[src/rtl/irrigation_zone_scheduler.sv]
// Multi-zone irrigation scheduler: tank level, fill/water/clean sequencing,
// round-robin zone grant and the fertilise/clean sequence with a sticky alarm.
module irrigation_zone_scheduler #(
   parameter int ZONES        = 4,
   parameter int LEVEL_W      = 3,
   parameter int DRIP_DIV     = 4,
   parameter int SPRINKLE_DIV = 2,
   parameter int FERT_TICKS   = 8,
   parameter int CLEAN_TICKS  = 4
) (
   input  logic               clock,
   input  logic               reset,
   input  logic               tick,
   input  logic [ZONES-1:0]   zone_req,
   input  logic [ZONES-1:0]   zone_mode,
   input  logic               fertilise_push,
   output logic [LEVEL_W-1:0] water_level,
   output logic               filling,
   output logic [ZONES-1:0]   zone_active,
   output logic               active_mode,
   output logic               fertilising,
   output logic               cleaning,
   output logic               alarm
);

   localparam int PTR_W   = $clog2(ZONES);
   localparam int MAX_DIV = (DRIP_DIV > SPRINKLE_DIV) ? DRIP_DIV : SPRINKLE_DIV;
   localparam int DCNT_W  = $clog2(MAX_DIV + 1);
   localparam int FCNT_W  = $clog2(FERT_TICKS + 1);
   localparam int CCNT_W  = $clog2(CLEAN_TICKS + 1);
   localparam logic [LEVEL_W-1:0] LEVEL_FULL = '1;
   localparam logic [LEVEL_W-1:0] LEVEL_LOW  = LEVEL_W'(2 ** (LEVEL_W - 1));

   typedef enum logic [1:0] {
      ST_FILL  = 2'd0,
      ST_IDLE  = 2'd1,
      ST_WATER = 2'd2,
      ST_CLEAN = 2'd3
   } state_t;

   state_t              state_q, state_d;
   logic [LEVEL_W-1:0]  level_q, level_d;
   logic [PTR_W-1:0]    ptr_q, ptr_d;
   logic [PTR_W-1:0]    grant_idx_q, grant_idx_d;
   logic [ZONES-1:0]    zone_active_q, zone_active_d;
   logic                mode_q, mode_d;
   logic [DCNT_W-1:0]   drain_cnt_q, drain_cnt_d;
   logic                fert_q, fert_d;
   logic [FCNT_W-1:0]   fert_cnt_q, fert_cnt_d;
   logic [CCNT_W-1:0]   clean_cnt_q, clean_cnt_d;
   logic                alarm_q, alarm_d;
   logic                filling_q, filling_d;
   logic                cleaning_q, cleaning_d;

   // Requests rotated so that offset 0 is the zone under the round-robin pointer.
   logic [ZONES-1:0]    rot_req;
   logic [PTR_W-1:0]    rot_idx [ZONES];

   for (genvar gi = 0; gi < ZONES; gi++) begin : g_rot
      logic [PTR_W:0] idx_sum;
      assign idx_sum     = {1'b0, ptr_q} + (PTR_W+1)'(gi);
      assign rot_idx[gi] = (idx_sum >= (PTR_W+1)'(ZONES))
                           ? PTR_W'(idx_sum - (PTR_W+1)'(ZONES))
                           : idx_sum[PTR_W-1:0];
      assign rot_req[gi] = zone_req[rot_idx[gi]];
   end

   logic             pick_valid;
   logic [PTR_W-1:0] pick_idx;

   always_comb begin
      pick_valid = 1'b0;
      pick_idx   = '0;
      for (int k = ZONES - 1; k >= 0; k--) begin
         if (rot_req[k]) begin
            pick_valid = 1'b1;
            pick_idx   = rot_idx[k];
         end
      end
   end

   logic [DCNT_W-1:0] drain_inc;
   logic [DCNT_W-1:0] div_sel;
   logic [FCNT_W-1:0] fert_inc;
   logic [CCNT_W-1:0] clean_inc;
   logic [PTR_W-1:0]  next_ptr;
   logic              fert_expire;

   assign drain_inc   = drain_cnt_q + DCNT_W'(1);
   assign div_sel     = mode_q ? DCNT_W'(SPRINKLE_DIV) : DCNT_W'(DRIP_DIV);
   assign fert_inc    = fert_cnt_q + FCNT_W'(1);
   assign clean_inc   = clean_cnt_q + CCNT_W'(1);
   assign next_ptr    = (grant_idx_q == PTR_W'(ZONES - 1)) ? '0 : grant_idx_q + PTR_W'(1);
   assign fert_expire = fert_q && tick && (fert_inc == FCNT_W'(FERT_TICKS));

   always_comb begin
      logic release_zone;
      release_zone  = 1'b0;
      state_d       = state_q;
      level_d       = level_q;
      ptr_d         = ptr_q;
      grant_idx_d   = grant_idx_q;
      zone_active_d = zone_active_q;
      mode_d        = mode_q;
      drain_cnt_d   = drain_cnt_q;
      fert_d        = fert_q;
      fert_cnt_d    = fert_cnt_q;
      clean_cnt_d   = clean_cnt_q;
      alarm_d       = alarm_q;

      case (state_q)
         ST_FILL: begin
            if (tick && (level_q != LEVEL_FULL)) level_d = level_q + LEVEL_W'(1);
            if (level_d == LEVEL_FULL) state_d = ST_IDLE;
         end
         ST_IDLE: begin
            if (level_q <= LEVEL_W'(1)) begin
               state_d = ST_FILL;
            end else if (pick_valid) begin
               state_d       = ST_WATER;
               grant_idx_d   = pick_idx;
               zone_active_d = ZONES'(1) << pick_idx;
               mode_d        = zone_mode[pick_idx];
               drain_cnt_d   = '0;
            end
         end
         ST_WATER: begin
            // Leaving the zone (drop or fertilise expiry) takes priority over any drain.
            if (!zone_req[grant_idx_q] || fert_expire) begin
               release_zone = 1'b1;
               ptr_d        = next_ptr;
               state_d      = fert_q ? ST_CLEAN : ST_IDLE;
               fert_d       = 1'b0;
               fert_cnt_d   = '0;
               clean_cnt_d  = '0;
            end else begin
               if (tick) begin
                  if (drain_inc == div_sel) begin
                     drain_cnt_d = '0;
                     if (level_q != '0) level_d = level_q - LEVEL_W'(1);
                  end else begin
                     drain_cnt_d = drain_inc;
                  end
                  if (fert_q) fert_cnt_d = fert_inc;
               end
               if (fert_q) begin
                  if (level_d == '0) begin
                     alarm_d      = 1'b1;
                     fert_d       = 1'b0;
                     fert_cnt_d   = '0;
                     state_d      = ST_FILL;
                     release_zone = 1'b1;
                  end
               end else if (level_d <= LEVEL_W'(1)) begin
                  state_d      = ST_FILL;
                  release_zone = 1'b1;
               end else if (fertilise_push && mode_q && (level_q >= LEVEL_LOW)) begin
                  fert_d     = 1'b1;
                  fert_cnt_d = '0;
               end
            end
         end
         ST_CLEAN: begin
            if (tick) begin
               if (clean_inc == CCNT_W'(CLEAN_TICKS)) begin
                  clean_cnt_d = '0;
                  state_d     = ST_IDLE;
               end else begin
                  clean_cnt_d = clean_inc;
               end
            end
         end
         default: state_d = ST_FILL;
      endcase

      if (release_zone) begin
         zone_active_d = '0;
         mode_d        = 1'b0;
      end
   end

   assign filling_d  = (state_d == ST_FILL);
   assign cleaning_d = (state_d == ST_CLEAN);

   always_ff @(posedge clock or posedge reset) begin
      if (reset) begin
         state_q       <= ST_FILL;
         level_q       <= '0;
         ptr_q         <= '0;
         grant_idx_q   <= '0;
         zone_active_q <= '0;
         mode_q        <= 1'b0;
         drain_cnt_q   <= '0;
         fert_q        <= 1'b0;
         fert_cnt_q    <= '0;
         clean_cnt_q   <= '0;
         alarm_q       <= 1'b0;
         filling_q     <= 1'b1;
         cleaning_q    <= 1'b0;
      end else begin
         state_q       <= state_d;
         level_q       <= level_d;
         ptr_q         <= ptr_d;
         grant_idx_q   <= grant_idx_d;
         zone_active_q <= zone_active_d;
         mode_q        <= mode_d;
         drain_cnt_q   <= drain_cnt_d;
         fert_q        <= fert_d;
         fert_cnt_q    <= fert_cnt_d;
         clean_cnt_q   <= clean_cnt_d;
         alarm_q       <= alarm_d;
         filling_q     <= filling_d;
         cleaning_q    <= cleaning_d;
      end
   end

   assign water_level = level_q;
   assign filling     = filling_q;
   assign zone_active = zone_active_q;
   assign active_mode = mode_q;
   assign fertilising = fert_q;
   assign cleaning    = cleaning_q;
   assign alarm       = alarm_q;

endmodule
[config.mk]
export PLATFORM = asap7
export DESIGN_NAME = irrigation_zone_scheduler
export DESIGN_NICKNAME = d
export VERILOG_FILES = /design/src/rtl/irrigation_zone_scheduler.sv
export SDC_FILE = /design/constraint.sdc
export NUM_CORES = 1
export LEC_CHECK = 0
export BUFFER_PORTS_ARGS = -buffer_cell BUFx2_ASAP7_75t_R
export CORE_MARGIN = 0.5
export CORE_UTILIZATION = 30
export CORNER = TC
export CTS_BUF_LIST = BUFx16f_ASAP7_75t_R
export CTS_CLUSTER_DIAMETER = 10
export DETAILED_ROUTE_END_ITERATION = 7
export PLACE_DENSITY_LB_ADDON = 0.12
export SLEW_MARGIN = 5
export SYNTH_ARGS = -nofsm -noshare
export SYNTH_HDL_FRONTEND = slang
export SYNTH_SLANG_ARGS = --single-unit
export TNS_END_PERCENT = 20
[constraint.sdc]
# times in ps, capacitances in fF
create_clock -name clock -period 280 [get_ports clock]
set_clock_uncertainty 5 [all_clocks]
set_input_delay 14 -clock clock [delete_from_list [all_inputs] [get_ports clock]]
set_output_delay 14 -clock clock [all_outputs]
set_load 10 [all_outputs]
==> metrics.md <==
| Metric | Value |
|---|---|
| Kind of end point of the critical path | `register` |
| Synth top area share | `0.377` |
| TNS Setup | `0 ps` |
| Initial core utilization | `0.310` |
| Top-count cell post-synth | `INVx1` |
| Main flop type after synthesis | `DFFASRHQNx1` |
| Endpoints failing setup | `0` |
| Number of remaining DRC errors | `0` |
| Critical path depth | `7` |
| Worst Path Max Fanout | `4` |
| Ratio of cells with drive above 1 in the final layout | `0.382` |
| Layout Cells excl Fill | `350` |
| H-tree levels | `1` |
| Post-DP Area | `34.4 sq um` |
| CP Cell Sequence | `XOR2x2 -> AND4x2 -> BUFx6f -> AND3x1 -> OA21x2 -> OR3x1 -> OA31x2` |
| Slew Viols, Final | `0` |
| Gr usage total | `0.0680` |
| Worst reg-to-reg path cell count | `7` |
| Layout area overhead | `26.9%` |
| Final hold violations | `0` |
| CTS root buffer | `BUFx16f` |
| DRT Wirelength | `595 um` |
| Design area | `35.8 sq um` |
| Fin crit share | `0.976` |
| RSZ-0062 raised after global routing | `no` |
| 1st-pass router iterations | `4` |
| Number of global-route vias before repair | `1994` |
| DP Worst Slack | `-1.66 ps` |
| Initial DRC Count | `51` |
| Die width | `10.7 um` |
| Sequential element share of the synthesized area | `0.377` |
| Worst min-delay path class | `in2async` |
| Wirelength per Cell | `1.70 um` |
| Critical Path AT | `289 ps` |
| DP Cell Count | `344` |
| Io pins | `24` |
| Netlist cell types | `38` |
| # Max-Cap Violations | `0` |
| Synth async-reset ratio | `1.00` |
| Post-CTS Resized | `0` |
| Avg Synthesized Cell Area | `0.134 sq um` |
| Pwr dens | `25800 nW/um^2` |
| Max-slew headroom | `0.670` |
| Routed vias/inst | `6.19` |
| CP max stage cell | `DFFASRHQNx1` |
| Synth Cell Area | `28.2 sq um` |
| DP HPWL | `471 um` |
| Final WS setup | `6.68 ps` |
| I/O Buffers | `23` |
| Tightest Pin Transition | `106 ps` |
| Cells after synthesis | `210` |
| CTS tree | `built` |
| Worst path required time | `296 ps` |
| Placer congestion estimate | `0.540` |
| First-pass GRT wire length | `963 um` |
| Total gr overflow | `0` |
| Worst path top cell family by delay | `simple AND/OR/NAND/NOR gates` |
| Row cnt | `35` |
| Die Y | `10.7 um` |
| Core Region | `90.8 sq um` |
| Static leakage | `26.2 nW` |
| Most frequent cells after synthesis | `INVx1, DFFASRHQNx1, AO21x1, NAND2x1` |
| FMAX | `3.66 GHz` |
| NumNets Final | `294` |
| Status | `complete, no violations` |
| CTS max path bufs | `2` |
| Worst-Skew Late Latency | `38 ps` |
| Antenna Nets Post-Route | `0` |
| Fin crit period | `273 ps` |
| WS Path Type | `reg2reg` |
| Reg clk slew, reported paths | `13 ps` |
| Inserted Clock Buffers | `3` |
| Max rail drop VDD | `4740 uV` |
| Area leader, netlist | `DFFASRHQNx1` |
| WP buf/inv | `1` |
| Antenna Diode Count | `0` |
| Type of origin of the critical path | `register` |
| Synth top area cells | `DFFASRHQNx1, AO21x1, OA21x2, INVx1, NAND2x1` |
| Yosys warnings | `1` |
| Die area | `114 sq um` |
| Vias post-DR | `2165` |
| Number of synthesized register bits | `28` |
| Largest stage delay, worst path | `62 ps` |
| Sink Count | `28` |
| Largest net degree at the start of global routing | `19` |
-- final cells by class --
type                       count  area (sq um)
clock buffer                   3         0.962
tie                           28          1.22
tap                           70          2.04
timing repair buffer          51          4.40
sequential                    28          10.6
fill                         468          55.1
multi-input combinational    139          15.0
inverter                      31          1.53
-- state kept, by name, summed over array words and instances, names as in the netlist, 2 cells and up --
name / flops
state_q: 2
water_level: 3
ptr_q: 2
zone_active: 4
drain_cnt_q: 3
fert_cnt_q: 4
clean_cnt_q: 3
grant_idx_q: 2
-- path summary, 6_finish.rpt --
check	startpoint	end	slack [ps]
max	active_mode$_DFFE_PP0P_	water_level[0]$_DFFE_PP0P_	7
min	reset	clean_cnt_q[0]$_DFFE_PP0P_	11
max reg2reg	active_mode$_DFFE_PP0P_	water_level[0]$_DFFE_PP0P_	7
min reg2reg	fert_cnt_q[3]$_DFFE_PP0P_	fert_cnt_q[3]$_DFFE_PP0P_	59
max in group asynchronous	reset	ptr_q[1]$_DFFE_PP0P_	177
min in group clock	tick	clean_cnt_q[0]$_DFFE_PP0P_	26
-- where the power goes --
group,switching [mW],internal (mW)
logic,0.331,0.269
clock network,0.0407,0.0745
registers,0.0348,0.173
-- tightest hold or removal path, stage by stage --
cell   delay (ps)
BUFx2          15
BUFx2          17
INVx1          42
-- cells in the final DEF (no fill, tap or decap), types with 2 or more instances in the layout --
cell	n
AO21x1	17
BUFx6f	5
TIEHIx1	28
BUFx16f	3
AND3x1	7
OAI21x1	5
AO21x2	2
BUFx2	24
AO32x1	2
OA211x2	7
AND2x2	13
OR4x1	6
NOR2x2	2
NAND2x1	14
BUFx3	22
AO211x2	2
XOR2x2	3
OAI22x1	6
AND4x1	7
NOR2x1	8
DFFASRHQNx1	28
OA21x2	13
OR3x1	8
AOI21x1	5
INVx2	2
INVx1	28
-- layer usage --
| layer | track usage | up-vias | wire length [um] |
|---|---|---|---|
| M1 | - | 844 | - |
| M2 | 0.171 | 1219 | 268 |
| M3 | 0.131 | 91 | 281 |
| M4 | 0.0130 | 11 | 34 |
| M5 | 0.0168 | 0 | 12 |
| M6 | 0 | 0 | 0 |
| M7 | 0 | - | 0 |
-- cells by family after synthesis --
group | synth area share
buffers and inverters | 0.0983
AND/OR/NAND/NOR | 0.250
AO/OA/AOI/OAI | 0.256
XOR/XNOR | 0.0171
other | 0.00155
flip-flops | 0.377
-- stage by stage --
stage / util / power (mW) / hold WS (ps)
global placement: 0.379 / 0.802 / 34.7
global route: 0.394 / 0.958 / 15.1
finish: 0.394 / 0.923 / 10.7
CTS: 0.393 / 0.925 / 11.0
detailed placement: 0.379 / 0.802 / 35.6
floorplan: - / 0.700 / 40.4
-- timing repair --
| action | in CTS | in global routing |
|---|---|---|
| hold endpoints to repair | 9 | 0 |
| gates cloned | 1 | 0 |
| setup buffers | 0 | 1 |
| endpoints found under the setup margin | 1 | 2 |
| hold buffers | 1 | 0 |
| pin swaps | 1 | 0 |
(Power assumes the default switching activity.)
